**src/rtl/if_fetch_stage_pkg.sv**
```systemverilog
// Shared definitions for the instruction-fetch stage: reset vector, fetch FSM
// encoding and the exception cause code raised on a misaligned fetch.
package if_fetch_stage_pkg;

    localparam logic [31:0] RESET_PC_DEFAULT = 32'hBFC0_0000;

    // MIPS Cause.ExcCode for an address error on load or instruction fetch
    localparam logic [4:0]  EXC_CODE_ADEL    = 5'h04;

    typedef enum logic {
        FETCH = 1'b0,
        SKID  = 1'b1
    } fetch_state_e;

endpackage

```
**src/rtl/if_fetch_stage_skid.sv**
```systemverilog
// IF/ID pipeline register with a single-entry skid buffer. This buffer catches
// a word that completes while ID is stalled on a live instruction.
module if_id_skid_reg #(
    parameter int ADDR_W = 32
) (
    input  logic              clk,
    input  logic              reset,
    input  logic              flush_i,
    input  logic              stall_i,
    input  logic              load_i,
    input  logic [ADDR_W-1:0] pc_i,
    input  logic [31:0]       instr_i,
    input  logic              adel_i,
    output logic              valid_o,
    output logic [ADDR_W-1:0] pc_o,
    output logic [31:0]       instr_o,
    output logic              adel_o
);

    logic              valid_q;
    logic [ADDR_W-1:0] pc_q;
    logic [31:0]       instr_q;
    logic              adel_q;
    logic              full_q;
    logic [ADDR_W-1:0] skid_pc_q;
    logic [31:0]       skid_instr_q;
    logic              skid_adel_q;

    always_ff @(posedge clk or posedge reset) begin
        if (reset) begin
            valid_q <= 1'b0;
            pc_q    <= '0;
            instr_q <= '0;
            adel_q  <= 1'b0;
            full_q  <= 1'b0;
        end else if (flush_i) begin
            valid_q <= 1'b0;
            full_q  <= 1'b0;
        end else if (full_q) begin
            if (!stall_i) begin
                valid_q <= 1'b1;
                pc_q    <= skid_pc_q;
                instr_q <= skid_instr_q;
                adel_q  <= skid_adel_q;
                full_q  <= 1'b0;
            end
        end else if (load_i) begin
            if (!valid_q || !stall_i) begin
                valid_q <= 1'b1;
                pc_q    <= pc_i;
                instr_q <= instr_i;
                adel_q  <= adel_i;
            end else begin
                full_q  <= 1'b1;
            end
        end else if (!stall_i) begin
            valid_q <= 1'b0;
        end
    end

    // Skid payload is only meaningful while full_q is set, so it needs no reset
    always_ff @(posedge clk) begin
        if (load_i && !full_q && valid_q && stall_i) begin
            skid_pc_q    <= pc_i;
            skid_instr_q <= instr_i;
            skid_adel_q  <= adel_i;
        end
    end

    assign valid_o = valid_q;
    assign pc_o    = pc_q;
    assign instr_o = instr_q;
    assign adel_o  = adel_q;

endmodule

```
**src/rtl/if_fetch_stage.sv**
```systemverilog
// MIPS instruction-fetch stage: owns the PC and drives the imem handshake.
// It feeds the IF/ID register, with stall buffering and exception/ERET flush.
module if_fetch_stage
    import if_fetch_stage_pkg::*;
#(
    parameter int                ADDR_W   = 32,
    parameter logic [ADDR_W-1:0] RESET_PC = RESET_PC_DEFAULT
) (
    input  logic              clk,
    input  logic              reset,
    input  logic [ADDR_W-1:0] i_IF_next_pc,
    input  logic              i_flush,
    input  logic              i_ID_stall,
    output logic [ADDR_W-1:0] o_IF_current_pc,
    output logic              o_imem_req,
    output logic [ADDR_W-1:0] o_imem_addr,
    input  logic              i_imem_ack,
    input  logic [31:0]       i_imem_rdata,
    output logic              o_ID_valid,
    output logic [ADDR_W-1:0] o_ID_pc,
    output logic [31:0]       o_ID_instr,
    output logic              o_ID_exc_adel
);

    fetch_state_e      state_q, state_d;
    logic [ADDR_W-1:0] pc_q, pc_d;
    logic [ADDR_W-1:0] redirect_q, redirect_d;
    logic              pend_q, pend_d;
    logic              misaligned;
    logic              complete;
    logic              deliver;

    assign misaligned = (pc_q[1:0] != 2'b00);
    // A misaligned PC completes immediately without touching memory
    assign complete   = (state_q == FETCH) && (misaligned || i_imem_ack);
    assign deliver    = complete && !pend_q && !i_flush;

    always_comb begin
        state_d    = state_q;
        pc_d       = pc_q;
        redirect_d = redirect_q;
        pend_d     = pend_q;
        case (state_q)
            FETCH: begin
                if (complete) begin
                    pend_d = 1'b0;
                    pc_d   = (pend_q && !i_flush) ? redirect_q : i_IF_next_pc;
                    if (deliver && o_ID_valid && i_ID_stall) begin
                        state_d = SKID;
                    end
                end else if (i_flush) begin
                    redirect_d = i_IF_next_pc;
                    pend_d     = 1'b1;
                end
            end
            SKID: begin
                if (i_flush) begin
                    pc_d    = i_IF_next_pc;
                    state_d = FETCH;
                end else if (!i_ID_stall) begin
                    state_d = FETCH;
                end
            end
            default: state_d = FETCH;
        endcase
    end

    always_ff @(posedge clk or posedge reset) begin
        if (reset) begin
            state_q <= FETCH;
            pc_q    <= RESET_PC;
            pend_q  <= 1'b0;
        end else begin
            state_q <= state_d;
            pc_q    <= pc_d;
            pend_q  <= pend_d;
        end
    end

    always_ff @(posedge clk) begin
        redirect_q <= redirect_d;
    end

    assign o_IF_current_pc = pc_q;
    assign o_imem_addr     = pc_q;
    assign o_imem_req      = !reset && (state_q == FETCH) && !misaligned;

    if_id_skid_reg #(
        .ADDR_W (ADDR_W)
    ) u_if_id (
        .clk     (clk),
        .reset   (reset),
        .flush_i (i_flush),
        .stall_i (i_ID_stall),
        .load_i  (deliver),
        .pc_i    (pc_q),
        .instr_i (misaligned ? 32'h0 : i_imem_rdata),
        .adel_i  (misaligned),
        .valid_o (o_ID_valid),
        .pc_o    (o_ID_pc),
        .instr_o (o_ID_instr),
        .adel_o  (o_ID_exc_adel)
    );

endmodule

```
**config.mk**
```make
export PLATFORM = ihp-sg13g2
export DESIGN_NAME = if_fetch_stage
export DESIGN_NICKNAME = d
export VERILOG_FILES = /design/src/rtl/if_fetch_stage_pkg.sv /design/src/rtl/if_fetch_stage_skid.sv /design/src/rtl/if_fetch_stage.sv
export SDC_FILE = /design/constraint.sdc
export NUM_CORES = 1
export LEC_CHECK = 0
export ABC_CLOCK_PERIOD_IN_PS = 3200
export BUFFER_PORTS_ARGS = -buffer_cell sg13g2_buf_4
export CORE_MARGIN = 35
export CORE_UTILIZATION = 56
export CTS_BUF_LIST = sg13g2_buf_4
export CTS_CLUSTER_SIZE = 7
export DETAILED_ROUTE_END_ITERATION = 8
export HOLD_SLACK_MARGIN = 0.02
export MAX_ROUTING_LAYER = Metal4
export PLACE_DENSITY = 0.85
export SETUP_SLACK_MARGIN = 0.05
export SLEW_MARGIN = 20
export SYNTH_ARGS = -nofsm -noshare
export SYNTH_HDL_FRONTEND = slang
export SYNTH_SLANG_ARGS = --single-unit
```
**constraint.sdc**
```tcl
create_clock -name clk -period 3.2 [get_ports clk]
set_input_delay 0.64 -clock clk [delete_from_list [all_inputs] [get_ports clk]]
set_output_delay 0.64 -clock clk [all_outputs]
set_load 0.1 [all_outputs]
```
* Yosys cells after proc, flatten, opt, wreduce, memory -nomap -nowiden
Cells that the tools add are included.
** Storage, ports and cells
- Output and inout bits :: 131
- Bits in registers :: 198
- Input port bits :: 69
- Word-level logic and storage cells :: 84
** Cells by class
- Reductions and logical operators :: 29
- Mux-type cells :: 34
- Equality and inequality tests :: 6
- Bitwise gates (word level) :: 3
** Operators by type and width (count)
- 2-to-1 mux 32 bit :: 12
- case mux 32 bit (2 select lines) :: 1
- 2-to-1 mux 1 bit :: 20
- logical AND 1 bit :: 11
- nonzero test 2 bit :: 4
- zero test 1 bit :: 7
- != test 2 bit (second input constant) :: 3
- AND reduction 3 bit :: 2
- != test 4 x 2 -> 1 bit (second input constant) :: 1
- AND reduction 2 bit :: 2
- AND reduction 4 bit :: 1
- != test 3 x 2 -> 1 bit (second input constant) :: 1
- != test 3 bit (second input constant) :: 1
- inverter 1 bit :: 3
- logical OR 1 bit :: 2
- case mux 1 bit (2 select lines) :: 1

* Logic depth before layout (Yosys ltp)
Gate-level depths: netlist of the first run.
- Depth in word-level cells :: 10
- Gate-level depth with buffers :: 7
- Depth with buffers taken out :: 4

* Cells and area by module
From an unflattened synthesis of the first run, not the netlist that was laid out.
** Second synthesis, totals
- Cells, all modules :: 649
- Area total of the unflattened synthesis :: 16618.1 sq um
** By module, submodules not included
- if_id_skid_reg :: area an instance 10672.3 sq um, seq. area each 6466.5 sq um, times used 1, cells each 364
- if_fetch_stage :: area an instance 5945.8 sq um, seq. area each 3233.3 sq um, times used 1, cells each 285

* Worst setup path before layout of the first run
Ideal clock, no wire load.
- Path kind :: in2out
- From :: input port reset
- To :: output port o_imem_req
- Setup slack :: 0.686 ns
- Arrival time :: 1.874 ns
- Data required time :: 2.560 ns
- Stages :: 1
- Path buffers :: 0
- Cell sequence :: nor4_1
** On the way
- Word-level cells in the longest chain between the ends :: 3
** Ends and longest elaborated chain
- start: declaration :: line if_fetch_stage.sv:10 : input logic reset,
- zero test 1 bit (no source line)
- logical AND 1 bit (2 in series) :: line if_fetch_stage.sv:86 : assign o_imem_req = !reset && (state_q == FETCH) && !misaligned;
- end: declaration :: line if_fetch_stage.sv:15 : output logic o_imem_req,
Every way passes these cells.

* Final worst setup path of the first run
- From :: register state_q
- To :: output port o_imem_req
** On the way
- Word-level cells in the longest chain between the ends :: 3
** Ends and longest elaborated chain
- start: declaration :: line if_fetch_stage.sv:25 : fetch_state_e state_q, state_d;
- start signal: assignment :: line if_fetch_stage.sv:74 : state_q <= state_d;
- inverter 1 bit (no source line)
- logical AND 1 bit (2 in series) :: line if_fetch_stage.sv:86
Every way passes these cells.

==> flow_summary.ini, run 1 <==
[place]
gp_congestion = 0.691
dp_cells = 1101
place.port_buffers = 199
place_ws_ns = 1.23
hpwl_um = 27500

[clock_tree]
ctsLongestPathBuffers = 3
post_cts_resize_count = 0
postCtsHoldBufs = 0
htreeDepth = 5
clkLatencyLatePin_ns = 0.40
cts_setup_buffers = 0
tritoncts = done
numClockSinks = 198
clock_pin_slew_of_the_registers_on_the_worst_case_setup_and_hold_paths_ns = 0.04
root_buffer = buf_4
number_of_buffers_added_by_the_clock_tree_synthesis_step = 49

[logic_synthesis]
synthCells = 802
synth.area.top_cells = dfrbpq_1, mux2_1, o21ai_1
ys_warn_count = 1
syn-cell-area_mm2 = 0.0164
seq_area_frac_synth = 0.592
yosys.cell_types.count = 24
post_synthesis_mean_instance_area_um2 = 20.4
synth_top_area_share = 0.592
synth.largest_area_cell = dfrbpq_1
yosys_register_bits = 198

[power_and_ir_drop]
irDropWorstVdd_mv = 10.1
p_leak_nw = 655
power_per_cell_area_mw_per_mm2 = 413

[critical_path]
reg2reg_setup_slack_ns = 1.55
crit_arrival_ns = 1.16
timing.critical_path.from_type = register
critical_path_peak_fanout = 8
reg2reg_depth = 8
timing.rr.start = o_IF_current_pc[0]
worstReg2RegEnd = u_if_id.instr_o[30]
critPathKind = reg -> out
setup.worst_path.end_class = output pin
critPathRequiredTime_ns = 2.56

[layout]
most_common_cell_after_layout_fill_and_taps_aside = buf_4
fillerInstances = 1209
drive_above_1_share = 0.220
leading_cell_types_in_the_layout_fill_and_taps_excluded = buf_4, dfrbpq_1, mux2_1
finish.cell_count_without_fillers = 1156
nNetsFinal = 1221
total_inserted_antenna_cells = 0
areaGrowthSynthToFinish_pct = 24.9

[grt]
globalRoutemetal4Util = 0.0000738
metal3_usage = 0.126
top_usage_layer = Metal2
overflow = 0
grt_start_max_net_pins = 17
metal2_use_gr = 0.181
grt_antenna_before_repair = 0
grt_util_all_layers = 0.104
grt_pass1_wl_um = 49700
first_global_vias = 6926

[timing]
clock-skew-final_ns = 0.00931
period_share = 0.562
fin_worst_setup_slack_ns = 1.40
drv_slew = 0
fmax_mhz = 556
period_needed_ns = 1.80
grt_setup_unrepaired = false
fanout_violations = 1
finalSetupViolCount = 0
max_slew_margin = 0.843
tightest_slew_ns = 0.393
hold_violation_count_in_the_final_report = 0
setup-tns-final_ns = 0

[run]
timing.max_cap.violations = 0

[outcome]
violated_checks = max-fanout violations
outcome = finished, violations left

[floorplan]
placeableCoreArea_mm2 = 0.0284
starting_density = 0.576
area_of_the_die_mm2 = 0.0581
boundaryPins = 200
dieHeight_um = 241
tap-cell-count = 0
fp-row-count = 44
die_width_um = 241

[detailed_routing]
via_per_inst = 5.59
finalWirelength_um = 33600
post_drt_wl_per_cell_um = 29.1
dr.pass1.iters = 4
dr_total_vias = 6457
ant_nets = 0
drc_errors = 0
dr.first_iter.drc_count = 235

[worst_hold_path]
holdPathStages = 2
holdPathEnd = u_if_id.skid_instr_q[24]
holdCritPathClass = reg -> reg
min-delay-start = u_if_id.skid_instr_q[24]
power breakdown:
group | total, mW | switching [mW] | internal [mW]
combinational | 2.66 | 1.79 | 0.869
clock | 1.13 | 0.565 | 0.566
sequential | 4.65 | 0.301 | 4.35
total | 8.45 | 2.66 | 5.79
cell type report:
class	instances	area (um^2)	share of cell area
clock buffer	49	711	0.0348
clock inverter	6	32.7	0.00160
inverter	37	201	0.00985
multi-input combinational	475	5530	0.270
sequential	198	9700	0.474
tie	97	704	0.0344
timing repair buffer	294	3580	0.175
per-stage QoR:
step | util | power, mW | hold WS [ns] | area (um^2)
2_1_floorplan | - | 6.62 | 0.263 | 17100
3_3_place_gp | 0.694 | 7.32 | 0.271 | 19700
3_5_place_dp | 0.694 | 7.38 | 0.277 | 19700
4_1_cts | 0.720 | 8.50 | 0.288 | 20500
5_1_grt | 0.720 | 8.76 | 0.300 | 20500
6_report | 0.720 | 8.45 | 0.289 | 20500
critical path: stages (launching register included):
cell      delay, ns
dfrbpq_1       0.20
buf_1          0.17
nor4_1         0.17
buf_4          0.22
routing by layer:
layer   wire length, um  share of wire
Metal5                0              0
Metal2            17700           0.53
Metal3            15500           0.46
Metal4              446          0.013
synth_stat cells (all sizes together):
master	number
nand2b	28
nor2	11
nand3	1
nor3	2
inv	37
buf	91
nor4	10
nand2	117
tiehi	1
dfrbpq	198
a21oi	6
o21ai	110
a22oi	32
nor2b	2
a21o	9
nand4	2
or3	1
mux2	144
sequential cells by signal (all words and copies together) (netlist names), 32 cells and up:
name                  count
redirect_q               32
u_if_id.pc_o             32
u_if_id.skid_pc_q        32
u_if_id.skid_instr_q     32
o_IF_current_pc          32
u_if_id.instr_o          32
how the worst max path moves through the flow:
stage / start / end / slack [ns] / cells past startpoint
2_1_floorplan: reset / o_IF_current_pc[0] / 0.61 / 1
3_3_place_gp: i_flush / redirect_q[27] / 1.26 / 6
3_5_place_dp: i_ID_stall / u_if_id.skid_instr_q[21] / 1.23 / 8
4_1_cts: state_q / o_imem_req / 1.38 / 3
5_1_grt: state_q / o_imem_req / 1.31 / 3
6_report: state_q / o_imem_req / 1.40 / 3
kinds of logic after synthesis:
family | synth area share
and+or+nand+nor | 0.0854
AOI/OAI and AO/OA | 0.0924
muxes | 0.159
other | 0.000443
DFF | 0.592
buffers and inverters | 0.0702
No activity file was read; power rests on OpenSTA's default activity.
==> inputs of run 2 (changes only) <==
--- a/config.mk
+++ b/config.mk
@@ -5,7 +5,7 @@
 export SDC_FILE = /design/constraint.sdc
 export NUM_CORES = 1
 export LEC_CHECK = 0
-export ABC_CLOCK_PERIOD_IN_PS = 3200
+export ABC_CLOCK_PERIOD_IN_PS = 1800
 export BUFFER_PORTS_ARGS = -buffer_cell sg13g2_buf_4
 export CORE_MARGIN = 35
 export CORE_UTILIZATION = 56
==> constraint.sdc (replaced) <==
create_clock -name clk -period 1.8 [get_ports clk]
set_input_delay 0.36 -clock clk [delete_from_list [all_inputs] [get_ports clk]]
set_output_delay 0.36 -clock clk [all_outputs]
set_load 0.1 [all_outputs]
==> run 2 against run 1 <==
  * Critical path type is now reg -> reg
  * Via count is 0.43% higher
  * Design area is 1.1% higher
  * Wire length up 0.13%
  * Clock-buffer cell count unchanged
  * Critical path depth increased by 5
  * The run still ends with max-fanout violations unresolved
  * Die area unchanged
  * Worst setup slack worse by 1.1 ns
  * Largest power group unchanged
  * First-iteration DRC count up 13%
  * Global-route usage up 0.088 points
==> flow_summary.ini, run 2 (synthesized netlist as in run 1, its figures left out) <==
[outcome]
outcome = finished, violations left
violated_checks = max-fanout violations

[timing]
max_slew_margin = 0.884
period_share = 0.858
fanout_violations = 1
tightest_slew_ns = 0.291
setup-tns-final_ns = 0
finalSetupViolCount = 0
fmax_mhz = 648
drv_slew = 0
clock-skew-final_ns = 0.0124
period_needed_ns = 1.54
hold_violation_count_in_the_final_report = 0
grt_setup_unrepaired = false

[detailed_routing]
ant_nets = 0
drc_errors = 0
post_drt_wl_per_cell_um = 28.6
dr.first_iter.drc_count = 266
dr_total_vias = 6485
dr.pass1.iters = 4
finalWirelength_um = 33600
via_per_inst = 5.52

[worst_hold_path]
holdCritPathClass = in -> reg

[grt]
first_global_vias = 6937
grt_antenna_before_repair = 0
overflow = 0
grt_start_max_net_pins = 17
grt_util_all_layers = 0.105
grt_pass1_wl_um = 50100

[floorplan]
placeableCoreArea_mm2 = 0.0284
fp-row-count = 44
boundaryPins = 200
area_of_the_die_mm2 = 0.0581
starting_density = 0.576
dieHeight_um = 241
tap-cell-count = 0
die_width_um = 241

[power_and_ir_drop]
power_per_cell_area_mw_per_mm2 = 728
p_leak_nw = 633
irDropWorstVdd_mv = 19.9

[layout]
drive_above_1_share = 0.228
fillerInstances = 1260
most_common_cell_after_layout_fill_and_taps_aside = buf_4
leading_cell_types_in_the_layout_fill_and_taps_excluded = buf_4, dfrbpq_1, mux2_1
total_inserted_antenna_cells = 0
areaGrowthSynthToFinish_pct = 26.2
finish.cell_count_without_fillers = 1175
nNetsFinal = 1240
layout.core_utilization = 0.728

[place]
gp_congestion = 0.701
hpwl_um = 27600
dp_cells = 1117
place.port_buffers = 199

[critical_path]
cp_cell_sequence = nor2_1, buf_1, buf_1, buf_1, buf_1, nand2_1, o21ai_1, mux2_1
critPathKind = reg -> reg
setup.worst_path.end_class = register
critical_path_peak_fanout = 8
critPathSlowestCell = nor2_1
timing.critical_path.slowest_cell_delay_ns = 0.20
critPathRequiredTime_ns = 2.08
crit_arrival_ns = 1.82
worst_path_most_repeated_cell = buf_1
timing.critical_path.from_type = register

[clock_tree]
htreeDepth = 5
ctsLongestPathBuffers = 3
clock_pin_slew_of_the_registers_on_the_worst_case_setup_and_hold_paths_ns = 0.05
clkLatencyLatePin_ns = 0.41
root_buffer = buf_4
post_cts_resize_count = 0
number_of_buffers_added_by_the_clock_tree_synthesis_step = 49
numClockSinks = 198
tritoncts = done

[run]
timing.max_cap.violations = 0
-- run 2: area by class of cell --
| type | count | area [um^2] | area share |
|---|---|---|---|
| clock buffer | 49 | 711 | 0.0344 |
| clock inverter | 6 | 32.7 | 0.00158 |
| inverter | 37 | 203 | 0.00983 |
| multi-input combinational | 475 | 5540 | 0.268 |
| sequential | 198 | 9700 | 0.469 |
| tie | 97 | 704 | 0.0340 |
| timing repair buffer | 313 | 3790 | 0.183 |
-- run 2: worst max-delay path, delay by kind of cell, from the launching register on --
kind,cells,cell delay (ns)
AOI/OAI and AO/OA,1,0.12
buffers and inverters,4,0.66
muxes,1,0.14
and+or+nand+nor,2,0.31
DFF,1,0.19
-- run 2: where the power goes --
group          internal (mW)  total (mW)  switching, mW
registers               7.74        8.26          0.518
clock network           1.01        2.01           1.00
logic                   1.57        4.79           3.22
-- run 2: per-stage QoR --
step	total power, mW	hold WS (ns)	setup WS, ns	instance area (um^2)
2_1_floorplan	11.8	0.263	0.224	17100
3_3_place_gp	13.1	0.271	0.132	19900
3_5_place_dp	13.2	0.277	0.115	19900
4_1_cts	15.1	0.121	0.0738	20700
5_1_grt	15.6	0.0919	0.131	20700
6_report	15.1	0.139	0.256	20700
-- run 2: what timing repair did --
action                     4_1_cts  5_1_grt
hold endpoints to repair         0        0
hold buffers                     0        0
setup buffers                    0        3
setup endpoints to repair        0       26
-- run 2: routing by layer --
layer,global-route usage,wire length [um],vias to the layer above
Metal1,-,-,3502
Metal2,0.186,17500,2882
Metal4,0,800,0
Metal3,0.125,15300,101
Metal5,-,0,-
-- run 2: final timing paths --
check	startpoint	end	slack, ns	cells after the start
worst max register to register	o_IF_current_pc[1]	u_if_id.instr_o[29]	0.26	8
max in group asynchronous	reset	u_if_id.adel_o	1.00	4
worst min-delay path	i_ID_stall	state_q	0.14	3
worst max-delay path	o_IF_current_pc[1]	u_if_id.instr_o[29]	0.26	8
min in group asynchronous	reset	u_if_id.instr_o[0]	0.24	2
worst min register to register	u_if_id.skid_instr_q[5]	u_if_id.skid_instr_q[5]	0.29	2
==> inputs of run 3 (changes only) <==
--- a/config.mk
+++ b/config.mk
@@ -5,7 +5,7 @@
 export SDC_FILE = /design/constraint.sdc
 export NUM_CORES = 1
 export LEC_CHECK = 0
-export ABC_CLOCK_PERIOD_IN_PS = 1800
+export ABC_CLOCK_PERIOD_IN_PS = 1450
 export BUFFER_PORTS_ARGS = -buffer_cell sg13g2_buf_4
 export CORE_MARGIN = 35
 export CORE_UTILIZATION = 56
==> constraint.sdc (replaced) <==
create_clock -name clk -period 1.45 [get_ports clk]
set_input_delay 0.29 -clock clk [delete_from_list [all_inputs] [get_ports clk]]
set_output_delay 0.29 -clock clk [all_outputs]
set_load 0.1 [all_outputs]
==> run 3 against run 2 <==
  * The run still ends with max-fanout violations unresolved
  * Combinational power is 25% higher
  * Core utilization increased by 0.29 points
  * Flip-flop and latch count unchanged
  * Worst setup slack got worse by 0.098 ns
  * Clock skew about the same
  * Sequential share of layout area shrank 0.16 points
==> flow_summary.ini, run 3 (synthesized netlist as in run 1, its figures left out) <==
[place]
place.port_buffers = 199
hpwl_um = 27700
gp_congestion = 0.688
place_ws_ns = 0.0987
detailed_place.area_mm2 = 0.0200

[power_and_ir_drop]
irDropWorstVdd_mv = 14.5
p_comb_frac = 0.319
p_leak_nw = 639
design_internal_power_mw = 12.8
power_per_cell_area_mw_per_mm2 = 902
power_switching_share = 0.315
p_sw_mw = 5.89
pwr-share-clk = 0.133
power_mw = 18.7
sequentialPowerShare = 0.548

[floorplan]
fp-row-count = 44
tap-cell-count = 0
starting_density = 0.576
boundaryPins = 200
placeableCoreArea_mm2 = 0.0284
area_of_the_die_mm2 = 0.0581
dieHeight_um = 241
die_width_um = 241

[critical_path]
crit_arrival_ns = 1.00
reg2reg_depth = 5
timing.critical_path.from_type = register
setup.worst_path.end_class = output pin
critPathRequiredTime_ns = 1.16
critPathKind = reg -> out
critical_path_peak_fanout = 3

[timing]
period_share = 0.891
setup-tns-final_ns = 0
max_slew_margin = 0.855
finalSetupViolCount = 0
period_needed_ns = 1.29
fmax_mhz = 774
grt_setup_unrepaired = false
tightest_slew_ns = 0.363
fin_worst_setup_slack_ns = 0.158
hold_violation_count_in_the_final_report = 0
clock-skew-final_ns = 0.0126
drv_slew = 0
fanout_violations = 1

[outcome]
violated_checks = max-fanout violations
outcome = finished, violations left

[detailed_routing]
dr.pass1.iters = 4
dr_total_vias = 6469
ant_nets = 0
via_per_inst = 5.52
finalWirelength_um = 33800
post_drt_wl_per_cell_um = 28.8
dr.first_iter.drc_count = 318
drc_errors = 0

[layout]
drive_above_1_share = 0.247
most_common_cell_after_layout_fill_and_taps_aside = buf_4
total_inserted_antenna_cells = 0
final_area_mm2 = 0.0208
areaGrowthSynthToFinish_pct = 26.7
leading_cell_types_in_the_layout_fill_and_taps_excluded = buf_4, dfrbpq_1, mux2_1
nNetsFinal = 1237

[clock_tree]
number_of_buffers_added_by_the_clock_tree_synthesis_step = 49
postCtsHoldBufs = 0
clkLatencyLatePin_ns = 0.40
root_buffer = buf_4
numClockSinks = 198
clock_pin_slew_of_the_registers_on_the_worst_case_setup_and_hold_paths_ns = 0.04
ctsLongestPathBuffers = 3
htreeDepth = 5
tritoncts = done

[grt]
overflow = 0
grt_pass1_wl_um = 50900
grt_util_all_layers = 0.106
grt_start_max_net_pins = 17
first_global_vias = 6984
grt_antenna_before_repair = 0

[worst_hold_path]
holdCritPathClass = in -> reg
holdPathStages = 3

[run]
timing.max_cap.violations = 0
-- run 3: cell count changes in the layout (fill, tap and decap cells not counted), sizes merged --
cell,before,now
buf,362,359
-- run 3: power by group through the flow --
stage | registers, mW | logic (mW) | clock network, mW
2_1_floorplan | 12.3 | 2.32 | 0
3_3_place_gp | 10.3 | 5.91 | 0
3_5_place_dp | 10.4 | 5.99 | 0
4_1_cts | 10.3 | 6.02 | 2.53
5_1_grt | 10.4 | 6.28 | 2.75
6_report | 10.3 | 5.97 | 2.50
-- run 3: repair_timing --
item,CTS,global route
pin swaps,0,1
setup buffers,0,2
resized for setup,2,3
hold endpoints to repair,0,0
endpoints found under the setup margin,1,11
-- run 3: critical path: stages, from the launching register on --
cell	delay [ns]
dfrbpq_2	0.19
buf_2	0.09
nor4_2	0.17
buf_8	0.15
-- run 3: final cells by class --
cell class | count | area, um^2
multi-input cells | 475 | 5540
repair buffers | 310 | 3870
inverters | 37 | 203
clock inverters | 6 | 32.7
tie cells | 97 | 704
flip-flops and latches | 198 | 9710
fillers | 1202 | 7660
clock buffers | 49 | 711
-- run 3: worst paths after layout --
path / slack [ns] / start / endpoint
min reg2reg: 0.29 / u_if_id.skid_pc_q[24] / u_if_id.skid_pc_q[24]
max: 0.16 / state_q / o_imem_req
min in group asynchronous: 0.12 / reset / o_IF_current_pc[0]
max in group asynchronous: 0.84 / reset / o_IF_current_pc[6]
min: 0.07 / i_ID_stall / u_if_id.full_q
max reg2reg: 0.16 / o_IF_current_pc[0] / o_IF_current_pc[25]
-- run 3: layer usage --
layer / vias up / GRT usage / routed length [um]
Metal5: - / - / 0
Metal3: 55 / 0.122 / 14900
Metal1: 3506 / - / -
Metal4: 0 / 0.00170 / 354
Metal2: 2908 / 0.189 / 18500
-- run 3: metrics by stage --
stage | utilization | std cells | hold WS, ns
final | 0.731 | 1172 | 0.0742
after detailed placement | 0.703 | 1115 | 0.276
after floorplan | - | 898 | 0.263
after CTS | 0.730 | 1170 | 0.0592
after global placement | 0.703 | 1115 | 0.271
after global routing | 0.731 | 1172 | 0.0214
